===== src/rtl/serial_adder.sv =====
// Bit-serial adder: one full-adder step per clock, LSB first,
// operands accepted via start/busy, result presented with a done strobe.

module half_adder_behavioural (
    input  logic a,
    input  logic b,
    output logic sum,
    output logic carry
);
    assign sum   = a ^ b;
    assign carry = a & b;
endmodule

module serial_adder #(
    parameter int WIDTH = 8
) (
    input  logic             clk,
    input  logic             rst_n,
    input  logic             start,
    input  logic [WIDTH-1:0] a,
    input  logic [WIDTH-1:0] b,
    output logic             busy,
    output logic             done,
    output logic [WIDTH-1:0] sum,
    output logic             carry_out
);
    localparam int CW = $clog2(WIDTH + 1);
    localparam logic [CW-1:0] LAST = CW'(WIDTH - 1);

    typedef enum logic [1:0] {
        IDLE = 2'd0,
        ADD  = 2'd1,
        DONE = 2'd2
    } state_t;

    state_t           state_q, state_d;
    logic [WIDTH-1:0] a_sh_q, a_sh_d;
    logic [WIDTH-1:0] b_sh_q, b_sh_d;
    logic [WIDTH-1:0] res_q, res_d;
    logic [WIDTH-1:0] sum_q, sum_d;
    logic [WIDTH-1:0] res_shift;
    logic             carry_q, carry_d;
    logic             cout_q, cout_d;
    logic [CW-1:0]    cnt_q, cnt_d;
    logic             hs0, hc0, hc1;
    logic             fa_s, fa_c;
    logic             last_bit;

    half_adder_behavioural u_ha0 (
        .a     (a_sh_q[0]),
        .b     (b_sh_q[0]),
        .sum   (hs0),
        .carry (hc0)
    );

    half_adder_behavioural u_ha1 (
        .a     (hs0),
        .b     (carry_q),
        .sum   (fa_s),
        .carry (hc1)
    );

    assign fa_c = hc0 | hc1;

    // A one-bit result has nothing to shift down; the new bit is the whole word.
    generate
        if (WIDTH == 1) begin : g_res_w1
            assign res_shift = fa_s;
        end else begin : g_res_wn
            assign res_shift = {fa_s, res_q[WIDTH-1:1]};
        end
    endgenerate

    assign last_bit = (state_q == ADD) && (cnt_q == LAST);

    always_ff @(posedge clk) begin
        if (!rst_n) begin
            state_q <= IDLE;
        end else begin
            state_q <= state_d;
        end
    end

    always_comb begin
        state_d = state_q;
        unique case (state_q)
            IDLE:    if (start) state_d = ADD;
            ADD:     if (cnt_q == LAST) state_d = DONE;
            DONE:    state_d = IDLE;
            default: state_d = IDLE;
        endcase
    end

    always_comb begin
        busy = (state_q == ADD);
        done = (state_q == DONE);
    end

    always_comb begin
        a_sh_d  = a_sh_q;
        b_sh_d  = b_sh_q;
        res_d   = res_q;
        sum_d   = sum_q;
        carry_d = carry_q;
        cout_d  = cout_q;
        cnt_d   = cnt_q;
        unique case (state_q)
            IDLE: begin
                if (start) begin
                    a_sh_d  = a;
                    b_sh_d  = b;
                    carry_d = 1'b0;
                    cnt_d   = '0;
                end
            end
            ADD: begin
                a_sh_d  = a_sh_q >> 1;
                b_sh_d  = b_sh_q >> 1;
                res_d   = res_shift;
                carry_d = fa_c;
                cnt_d   = cnt_q + CW'(1);
                if (last_bit) begin
                    sum_d  = res_shift;
                    cout_d = fa_c;
                end
            end
            default: ;
        endcase
    end

    always_ff @(posedge clk) begin
        if (!rst_n) begin
            a_sh_q  <= '0;
            b_sh_q  <= '0;
            res_q   <= '0;
            sum_q   <= '0;
            carry_q <= 1'b0;
            cout_q  <= 1'b0;
            cnt_q   <= '0;
        end else begin
            a_sh_q  <= a_sh_d;
            b_sh_q  <= b_sh_d;
            res_q   <= res_d;
            sum_q   <= sum_d;
            carry_q <= carry_d;
            cout_q  <= cout_d;
            cnt_q   <= cnt_d;
        end
    end

    assign sum       = sum_q;
    assign carry_out = cout_q;
endmodule


===== config.mk =====
export PLATFORM = asap7
export DESIGN_NAME = serial_adder
export DESIGN_NICKNAME = d
export VERILOG_FILES = /design/src/rtl/serial_adder.sv
export SDC_FILE = /design/constraint.sdc
export NUM_CORES = 1
export LEC_CHECK = 0
export ABC_AREA = 1
export BUFFER_PORTS_ARGS = -buffer_cell BUFx2_ASAP7_75t_R
export CORE_ASPECT_RATIO = 1.1
export CORE_MARGIN = 1
export CORE_UTILIZATION = 30
export CORNER = WC
export CTS_CLUSTER_SIZE = 24
export DETAILED_ROUTE_END_ITERATION = 16
export PLACE_DENSITY = 0.58
export SYNTH_ARGS = -nofsm -noshare
export SYNTH_HDL_FRONTEND = slang
export SYNTH_HIERARCHICAL = 1
export SYNTH_MINIMUM_KEEP_SIZE = 0
export SYNTH_SLANG_ARGS = --single-unit
export TNS_END_PERCENT = 20

===== constraint.sdc =====
# times in ps, capacitances in fF
create_clock -name clk -period 320 [get_ports clk]
set_input_delay 16 -clock clk [delete_from_list [all_inputs] [get_ports clk]]
set_output_delay 16 -clock clk [all_outputs]
set_load 1 [all_outputs]

==> metrics.md, run 1 <==
| Metric | Value |
|---|---|
| Yosys reg bits | `39` |
| Vias in the first global route | `~2000` |
| Site row count | `38` |
| Final setup fails | `16` |
| Yosys top cell by area | `DFFHQNx1` |
| Num CTS Buffers | `5` |
| Wirelength per Cell | `~1.2 um` |
| Max Clock Freq | `3061 MHz` |
| Die area | `approximately 150 um2` |
| Clock buffer depth | `2` |
| Worst Setup Start Kind | `flip-flop` |
| Area grow syn2layout | `29.80%` |
| Placement Cell Area | `between 30 and 40 um2` |
| Clk root buf | `BUFx2` |
| Synthesized Nets | `between 200 and 300` |
| Placed cell count | `334` |
| Critical path arrival | `between 300 and 400 ps` |
| Nets | `~330` |
| Synth top cells by count | `AOI21x1 (39), DFFHQNx1 (39), INVx1 (37), OAI21x1 (25), NOR2x1 (23)` |
| Post-DR vias/cell | `around 5.2` |
| # DRC | `0` |
| WL M2 | `~200 um` |
| Largest net degree at the start of global routing | `29` |
| Yosys cell types | `23` |
| CTS tree | `done` |
| Effective utilization at floorplan | `slightly above 30%` |
| DR WL M3 | `~230 um` |
| CTS H-Tree Depth | `2` |
| Least-Margin Pin Slew | `roughly 110 ps` |
| Remaining Overflow, GRT | `0` |
| RSZ-0062 raised after global routing | `yes` |
| Setup Skew | `just over 9 ps` |
| Ys async rst share | `0%` |
| Io pins | `30` |
| Setup WS post-layout | `-6.719 ps` |
| Hold Fails Final Rpt | `0` |
| Seq/Total Area, Yosys | `a little under two fifths` |
| Status | `finished, violations left` |
| Layout cell share with drive strength beyond 1 | `a little over 40%` |
| First-pass GRT wire length | `835 um` |
| Post-detailed-route count of antenna-violating nets | `0` |
| Total wire length | `slightly below 500 um` |
| Lkg Pwr | `roughly 470 nW` |
| Worst min path class | `in2reg` |
| Synth warn | `34` |
| Utilization after layout | `~40%` |
| Max_cap viols | `0` |
| Synth Instances | `between 200 and 250` |
| Critical Path Sink Type | `flip-flop` |
| WS Path Type | `reg2reg` |
| Clock Latency Late Sink | `82 ps` |
| Top cell type's share of synthesized area | `37.25%` |
| Chip height | `12.58 um` |
| Die Span X | `~12 um` |
| Global Route Usage Sum | `about 4.3%` |
| M4 WL | `29 um` |
| Post-layout min period | `between 300 and 400 ps` |
| Total chip power | `roughly 0.29 mW` |
| CORE AREA | `between 90 and 100 um2` |
| Clock sinks | `39` |
| Maximum vdd drop | `0.002702 V` |
| CP Max Fanout | `28` |
| GPL Wtd Cong | `between 0.4 and 0.5` |
| Via Count | `2016` |
| Violated checks | `negative setup slack` |
| 1st-iter DRT viols | `34` |
| Slew Limit Fails | `0` |
| Largest cells by area after synthesis | `DFFHQNx1 (37%), AOI21x1 (15%), OAI21x1 (9.6%)` |
| CTS clk-pin slew, worst paths | `about 63 ps` |
| Slew HR | `between 60% and 70%` |
| DP HPWL | `344.6 um` |
| Syn_area_per_cell | `about 0.13 um2` |
| Layout Cells excl Fill | `~390` |
| Area of the mapped netlist | `between 30 and 40 um2` |
| Pwr/cell area | `between 7000 and 8000 nW/um2` |
| Fin crit share | `102.1%` |
| Port Buffers | `29` |
| Inserted Diodes | `0` |
| Critical path required time | `~380 ps` |
| Design Area, Final | `approximately 40 um2` |
| DR pass1 iterations | `4` |
| Main synth FF type | `DFFHQNx1` |
| Hold_ws | `about 3.5 ps` |
==> path summary, 6_finish.rpt <==
| check | startpoint | endpoint | slack, ps | cells after the start |
|---|---|---|---|---|
| setup / recovery | state_q[0]$_SDFFE_PN0P_ | a_sh_q[0]$_SDFFE_PN0P_ | -7 | 7 |
| hold / removal | rst_n | cnt_q[2]$_SDFFE_PN0P_ | 3 | 4 |
| setup reg to reg | state_q[0]$_SDFFE_PN0P_ | a_sh_q[0]$_SDFFE_PN0P_ | -7 | 7 |
| hold reg to reg | carry_out$_SDFFE_PN0P_ | carry_out$_SDFFE_PN0P_ | 91 | 3 |
==> report_power, final <==
part / internal [mW] / leakage (nW) / switching [mW]
clock network: 0.0718 / 28.8 / 0.0404
logic: 0.0258 / 335 / 0.0280
registers: 0.120 / 105 / 0.00364
total: 0.218 / 469 / 0.0720
==> critical path, cell delays in order, from the launching register on <==
cell and delay, ps:
DFFHQNx1 100, BUFx3 42, INVx4 15, NAND2x2 19, BUFx10 53, NOR2x1 28
AOI21x1 19, AOI21x1 19
==> cells in the final DEF (no fill, tap or decap), types with 2 or more instances in the layout <==
cell | Yosys | layout
BUFx10 | 0 | 3
NOR2x2 | 3 | 3
NAND2x1 | 5 | 5
BUFx6f | 3 | 7
NAND3x1 | 9 | 9
BUFx3 | 5 | 10
AND2x2 | 4 | 4
AND3x1 | 2 | 2
NOR2x1 | 23 | 23
DFFHQNx1 | 39 | 39
BUFx24 | 0 | 2
AOI21x1 | 39 | 39
OAI21x1 | 25 | 25
INVx1 | 37 | 36
AO21x1 | 2 | 2
OA21x2 | 21 | 21
XOR2x1 | 2 | 2
BUFx2 | 3 | 71
NAND2x2 | 2 | 2
==> registers in the layout (all words and copies together) (netlist names) <==
signal / count
cnt_q: 4
sum: 8
res_q: 7
state_q: 2
b_sh_q: 8
a_sh_q: 8
carry_q: 1
carry_out: 1
==> per-layer routing <==
| metal | track usage, % | part of all wire (%) | vias to the layer above |
|---|---|---|---|
| M1 | - | - | 893 |
| M2 | 9.116 | 42 | 1048 |
| M3 | 8.246 | 48 | 56 |
| M4 | 1.774 | 6.0 | 19 |
| M5 | 1.770 | 3.7 | 0 |
| M6 | 0 | 0 | 0 |
| M7 | 0 | 0 | - |
==> stage by stage <==
stage | setup WS, ps | TNS (ps)
2_1_floorplan | 14.55 | 0
3_3_place_gp | -2.607 | -6.213
3_5_place_dp | -0.8000 | -1.392
4_1_cts | -8.991 | -98.25
5_1_grt | -14.86 | -193.8
6_report | -6.719 | -49.62
==> area by class of cell <==
cell class | instances | area (um2)
fill | 531 | 58.44
multi-input combinational | 139 | 15.54
sequential | 39 | 11.37
timing repair buffer | 87 | 7.334
tap | 76 | 2.216
inverter | 38 | 1.720
clock buffer | 8 | 1.443
==> logic make-up (layout without fill, tap and decap cells) <==
family / count (synthesis) / count (layout) / share of synthesized area (%)
xor+xnor: 2 / 2 / 1.146
compound gates: 88 / 88 / 32.62
buf+inv: 53 / 133 / 11.84
simple gates: 49 / 49 / 17.14
flops: 39 / 39 / 37.25
==> repair_timing <==
item                                   CTS  global route
resized for setup                        7             5
cloned                                   0             1
endpoints found under the hold margin   26             0
setup endpoints to repair               25            21
pin swaps                                3             3
setup buffers                            6             7
hold buffers                            31             0
Power figures use the tool's default switching activity.
==> run 2, diff against run 1 <==
CORE_UTILIZATION = 58   (was 30)
PLACE_DENSITY = 0.9   (was 0.58)
==> metrics.md, run 2 (same netlist as run 1, synthesis figures left out) <==
| Metric | Value |
|---|---|
| Status | `finished, violations left` |
| Violated checks | `negative setup slack` |
| Critical path arrival | `between 300 and 400 ps` |
| Setup Skew | `roughly 7 ps` |
| Least-Margin Pin Slew | `about 100 ps` |
| First-pass GRT wire length | `around 820 um` |
| RSZ-0062 raised after global routing | `yes` |
| Wirelength per Cell | `roughly 1.3 um` |
| Most frequent cells in the layout | `BUFx2 (73), AOI21x1 (39), DFFHQNx1 (39)` |
| NetSw | `slightly above 0.07 mW` |
| Cell Int Power | `between 0.15 and 0.2 mW` |
| CORE AREA | `between 40 and 50 um2` |
| Worst Hold Path EP | `cnt_q[1]$_SDFFE_PN0P_` |
| Layout Cells excl Fill | `359` |
| Max Clock Freq | `about 3100 MHz` |
| Placed cell count | `312` |
| Reg power frac | `between 50 and 60%` |
| Max_cap viols | `0` |
| Sw Share | `between 20% and 30%` |
| FF-to-FF setup slack | `-7 ps` |
| Clock Latency Late Sink | `just over 80 ps` |
| Nets | `~320` |
| Setup WS post-layout | `-7.410 ps` |
| DP HPWL | `around 330 um` |
| Worst Setup Start Kind | `flip-flop` |
| Critical R2R Capture | `a_sh_q[1]$_SDFFE_PN0P_` |
| Clk root buf | `BUFx2` |
| Area grow syn2layout | `23.26%` |
| Critical Path Sink Type | `flip-flop` |
| Via Count | `about 2000` |
| Final setup fails | `15` |
| R2R Path Start | `state_q[0]$_SDFFE_PN0P_` |
| Effective utilization at floorplan | `61.07%` |
| CP Max Fanout | `24` |
| TNS Setup | `-43.48 ps` |
| Inserted Diodes | `0` |
| DR WL M3 | `between 200 and 300 um` |
| Design Area, Final | `roughly 38 um2` |
| Die Span X | `around 8.9 um` |
| Clock buffer depth | `2` |
| Pre-CTS setup slack | `-3.168 ps` |
| Global Route Usage Sum | `7.488%` |
| Layout cell share with drive strength beyond 1 | `approximately two fifths` |
| Port Buffers | `29` |
| Clock group share of total power | `27.1%` |
| Pwr/cell area | `around 6400 nW/um2` |
| Die area | `between 80 and 90 um2` |
| Most common cell after layout, fill and taps aside | `BUFx2` |
| WS Path Type | `reg2reg` |
| Total chip power | `between 0.2 and 0.25 mW` |
| Post-DR vias/cell | `around 5.7` |
| Critical path required time | `approximately 380 ps` |
| Slew Limit Fails | `0` |
| Io pins | `30` |
| WHS Path Cells | `4` |
| Chip height | `just under 10 um` |
| Clock sinks | `39` |
| Worst min path class | `in2reg` |
| CTS clk-pin slew, worst paths | `between 50 and 60 ps` |
| Fin crit share | `102.3%` |
| Placement Cell Area | `about 34 um2` |
| # DRC | `0` |
| Num CTS Buffers | `5` |
| Post-detailed-route count of antenna-violating nets | `0` |
| Remaining Overflow, GRT | `0` |
| Hold path start | `start` |
| GPL Wtd Cong | `approximately 0.52` |
| CTS H-Tree Depth | `2` |
| Utilization after layout | `roughly 75%` |
| FF+latch area | `11.37 um2` |
| Hold_ws | `~9.4 ps` |
| Maximum vdd drop | `0.002343 V` |
| Vias in the first global route | `approximately 2000` |
| Hold Fails Final Rpt | `0` |
| 1st-iter DRT viols | `12` |
| WL M2 | `approximately 160 um` |
| Total wire length | `467 um` |
| Post-layout min period | `around 330 ps` |
| CTS tree | `done` |
| Combinational group share of total power | `21.6%` |
| Multi-input gate area | `15.60 um2` |
| Largest net degree at the start of global routing | `25` |
| M4 WL | `40 um` |
| Site row count | `27` |
| Fill cells | `approximately 250` |
| Lkg Pwr | `between 400 and 500 nW` |
| Slew HR | `around two thirds` |
| Worst R2R Path Depth | `7` |
| DR pass1 iterations | `2` |
[run 2: changes by cell type in the layout (fill, tap and decap cells not counted)]
cell / before / now
BUFx3: 10 / 6
BUFx2: 71 / 73
BUFx24: 2 / 0
BUFx6f: 7 / 5
BUFx4: 1 / 0
BUFx4f: 1 / 0
INVx3: 0 / 1
INVx5: 0 / 1
NAND2x1: 5 / 4
NAND2x2: 2 / 3
[run 2: critical path, stage by stage (launching register included)]
cell and delay (ps):
DFFHQNx1 99, BUFx3 42, INVx4 16, NAND2x2 21
BUFx10 51, NOR2x1 27, AOI21x1 20, AOI21x1 20
[run 2: how the worst max path moves through the flow]
stage | slack (ps) | startpoint | depth (start not counted) | endpoint
floorplan | 15 | state_q[0]$_SDFFE_PN0P_ | 7 | a_sh_q[6]$_SDFFE_PN0P_
global placement | 4 | state_q[0]$_SDFFE_PN0P_ | 5 | res_q[7]$_SDFFE_PN0P_
detailed placement | -3 | state_q[0]$_SDFFE_PN0P_ | 5 | res_q[7]$_SDFFE_PN0P_
CTS | -4 | state_q[0]$_SDFFE_PN0P_ | 6 | res_q[7]$_SDFFE_PN0P_
global route | -17 | state_q[0]$_SDFFE_PN0P_ | 7 | a_sh_q[0]$_SDFFE_PN0P_
finish | -7 | state_q[0]$_SDFFE_PN0P_ | 7 | a_sh_q[1]$_SDFFE_PN0P_
[run 2: layer usage]
layer / part of all wire [%] / vias to the layer above / GRT usage, %
M1: - / 881 / -
M2: 34 / 1052 / 14.16
M3: 54 / 87 / 16.41
M4: 8.6 / 16 / 3.377
M5: 2.8 / 0 / 2.258
M6: 0 / 0 / 0
M7: 0 / - / 0
[run 2: area by class of cell]
class / instances / area share, %
Clock inverter: 2 / 0.4649
Timing Repair Buffer: 81 / 17.59
Tap cell: 54 / 4.184
Clock buffer: 6 / 1.511
Sequential cell: 39 / 30.22
Inverter: 38 / 4.572
Multi-Input combinational cell: 139 / 41.46
[run 2: what timing repair did]
item                                    4_1_cts  5_1_grt
endpoints found under the setup margin       24       20
hold endpoints to repair                     22        0
setup buffers                                 3        4
hold buffers                                 31        0
cloned                                        1        0
resized for setup                             3        5
pin swaps                                     0        2
[run 2: power by group through the flow]
stage | logic, mW | registers [mW] | clock network (mW)
global route | 0.0548 | 0.124 | 0.0693
detailed placement | 0.0440 | 0.129 | 0
floorplan | 0.0395 | 0.128 | 0
finish | 0.0523 | 0.124 | 0.0654
global placement | 0.0434 | 0.129 | 0
CTS | 0.0503 | 0.124 | 0.0660
==> run 3, diff against run 2 <==
CTS_BUF_LIST = BUFx8_ASAP7_75t_R BUFx16f_ASAP7_75t_R   (was not set)
GPL_ROUTABILITY_DRIVEN = 0   (was not set)
==> metrics.md, run 3 (same netlist as run 1, synthesis figures left out) <==
| Metric | Value |
|---|---|
| Status | `finished, violations left` |
| Violated checks | `negative setup slack` |
| Max_cap viols | `0` |
| Slew HR | `55.28%` |
| Slowest CP cell | `DFFHQNx1` |
| Area grow syn2layout | `26.36%` |
| M4 WL | `42 um` |
| WL M2 | `around 180 um` |
| Fin crit share | `101.4%` |
| Critical path required time | `around 370 ps` |
| DR pass1 iterations | `3` |
| Vias in the first global route | `roughly 1900` |
| Setup WS post-layout | `-4.395 ps` |
| Pwr/cell area | `approximately 7000 nW/um2` |
| Worst Setup Start Kind | `flip-flop` |
| # DRC | `0` |
| Io pins | `30` |
| Critical Path Sink Type | `flip-flop` |
| Via Count | `between 2000 and 2500` |
| CTS tree | `done` |
| Total wire length | `525 um` |
| Num CTS Buffers | `5` |
| Post-detailed-route count of antenna-violating nets | `0` |
| Inserted Diodes | `0` |
| Global Route Usage Sum | `around 7.0%` |
| Port Buffers | `29` |
| Fill cells | `approximately 220` |
| Critical path arrival | `around 380 ps` |
| Placement Cell Area | `around 34 um2` |
| Clock Latency Late Sink | `slightly below 70 ps` |
| Worst min path class | `in2reg` |
| Clock group share of total power | `between 30% and 40%` |
| Max Clock Freq | `slightly above 3000 MHz` |
| Crit path depth | `8` |
| Most frequent cells in the layout | `BUFx2 (54), AOI21x1 (39), DFFHQNx1 (39)` |
| Most common cell after layout, fill and taps aside | `BUFx2` |
| Clk root buf | `BUFx8` |
| Setup Skew | `between 3 and 4 ps` |
| Lkg Pwr | `approximately 470 nW` |
| Site row count | `27` |
| Combinational group share of total power | `21.3%` |
| Layout Cells excl Fill | `around 350` |
| Slew Limit Fails | `0` |
| Worst path top cell family by delay | `buffers and inverters` |
| CTS clk-pin slew, worst paths | `around 25 ps` |
| Effective utilization at floorplan | `between 60% and 70%` |
| Remaining Overflow, GRT | `0` |
| Reg power frac | `46.5%` |
| Critical R2R Capture | `carry_q$_SDFFE_PN0P_` |
| Critical-path cell list | `BUFx6f, INVx5, NAND2x2, NAND2x2, BUFx6f, BUFx3, NOR2x1, OA21x2` |
| Setup crit start | `state_q[0]$_SDFFE_PN0P_` |
| Hold_ws | `6.799 ps` |
| NetSw | `~0.075 mW` |
| WS Path Type | `reg2reg` |
| R2R Path Start | `state_q[0]$_SDFFE_PN0P_` |
| Sw Share | `roughly 28%` |
| TNS Setup | `-9.865 ps` |
| Post-DR vias/cell | `5.819` |
| First-pass GRT wire length | `approximately 760 um` |
| DR WL M3 | `286 um` |
| Maximum vdd drop | `roughly 0.0020 V` |
| FF-to-FF setup slack | `-4 ps` |
| Die Span X | `8.917 um` |
| Post-layout min period | `about 320 ps` |
| Pre-CTS setup slack | `-3.168 ps` |
| CP Buf/Inv Count | `4` |
| Least-Margin Pin Slew | `between 100 and 150 ps` |
| Nets | `318` |
| Critical Path Sink | `carry_q$_SDFFE_PN0P_` |
| Wirelength per Cell | `~1.5 um` |
| CP Max Fanout | `4` |
| Clock buffer depth | `2` |
| Final setup fails | `4` |
| Worst R2R Path Depth | `8` |
| CTS H-Tree Depth | `2` |
| Cell Int Power | `0.1935 mW` |
| Critical Path Max Stage Delay | `88 ps` |
| RSZ-0062 raised after global routing | `yes` |
| Largest net degree at the start of global routing | `25` |
| DP HPWL | `roughly 330 um` |
| Clock sinks | `39` |
| CORE AREA | `between 40 and 50 um2` |
| Layout cell share with drive strength beyond 1 | `between 30% and 40%` |
| Placed cell count | `roughly 310` |
| Chip height | `between 9 and 10 um` |
| Die area | `85.68 um2` |
| Design Area, Final | `approximately 39 um2` |
| 1st-iter DRT viols | `26` |
| Hold Fails Final Rpt | `0` |
-- run 3: changes by cell type in the layout (fill, tap and decap cells not counted), moves of 2 or more --
cell     previous run  this run
BUFx2              73        54
BUFx6f              5        12
BUFx8               0         5
BUFx12f             0         3
BUFx10              3         1
-- run 3: how the worst min path moves through the flow --
| stage | startpoint | endpoint | cells after the start | slack (ps) |
|---|---|---|---|---|
| floorplan | b[4] | b_sh_q[4]$_SDFFE_PN0P_ | 2 | 28 |
| global placement | b[1] | b_sh_q[1]$_SDFFE_PN0P_ | 3 | 56 |
| finish | b[4] | b_sh_q[4]$_SDFFE_PN0P_ | 4 | 7 |
| detailed placement | b[4] | b_sh_q[4]$_SDFFE_PN0P_ | 3 | 57 |
| global route | b[4] | b_sh_q[4]$_SDFFE_PN0P_ | 4 | 6 |
| CTS | b[4] | b_sh_q[4]$_SDFFE_PN0P_ | 4 | 7 |
-- run 3: metal layers --
| layer | GRT usage [%] | vias up | share of wire (%) |
|---|---|---|---|
| M2 | 13.28 | 1088 | 34 |
| M4 | 3.084 | 18 | 8.0 |
| M1 | - | 873 | - |
| M7 | 0 | - | 0 |
| M5 | 2.565 | 0 | 3.0 |
| M6 | 0 | 0 | 0 |
| M3 | 15.01 | 81 | 54 |
-- run 3: area by class of cell --
class                           count  area [um2]  area share, %
Clock inverter                      3      0.2333         0.6047
Tap cell                           54       1.575          4.082
Timing Repair Buffer               76       7.203          18.67
Inverter                           38       1.720          4.460
Sequential cell                    39       11.37          29.48
Clock buffer                        5      0.8748          2.268
Multi-Input combinational cell    139       15.60          40.44
-- run 3: power by group through the flow --
| stage | sequential, mW | combinational (mW) | clock (mW) |
|---|---|---|---|
| after floorplan | 0.128 | 0.0395 | 0 |
| after detailed placement | 0.129 | 0.0440 | 0 |
| after CTS | 0.125 | 0.0472 | 0.0867 |
| after global routing | 0.125 | 0.0597 | 0.0902 |
| final | 0.125 | 0.0572 | 0.0867 |
| after global placement | 0.129 | 0.0434 | 0 |
-- run 3: repair_timing --
| action | 4_1_cts | 5_1_grt |
|---|---|---|
| pin swaps | 0 | 3 |
| cloned | 0 | 2 |
| setup buffers | 2 | 16 |
| setup endpoints to repair | 1 | 18 |
| resized for setup | 1 | 25 |
| hold buffers | 14 | 0 |
| hold endpoints to repair | 14 | 0 |
-- run 3: per-stage QoR --
stage	total power, mW	util, %
6_report	0.2689	77.17
5_1_grt	0.2751	77.17
4_1_cts	0.2589	72.15
3_5_place_dp	0.1728	67.40
3_3_place_gp	0.1721	67.40
2_1_floorplan	0.1680	-
-- run 3: worst reg2reg max path: stages (launching register included) --
cell and delay (ps):
DFFHQNx1 88, BUFx6f 36, INVx5 12, NAND2x2 30, NAND2x2 26, BUFx6f 36
BUFx3 31, NOR2x1 16, OA21x2 33
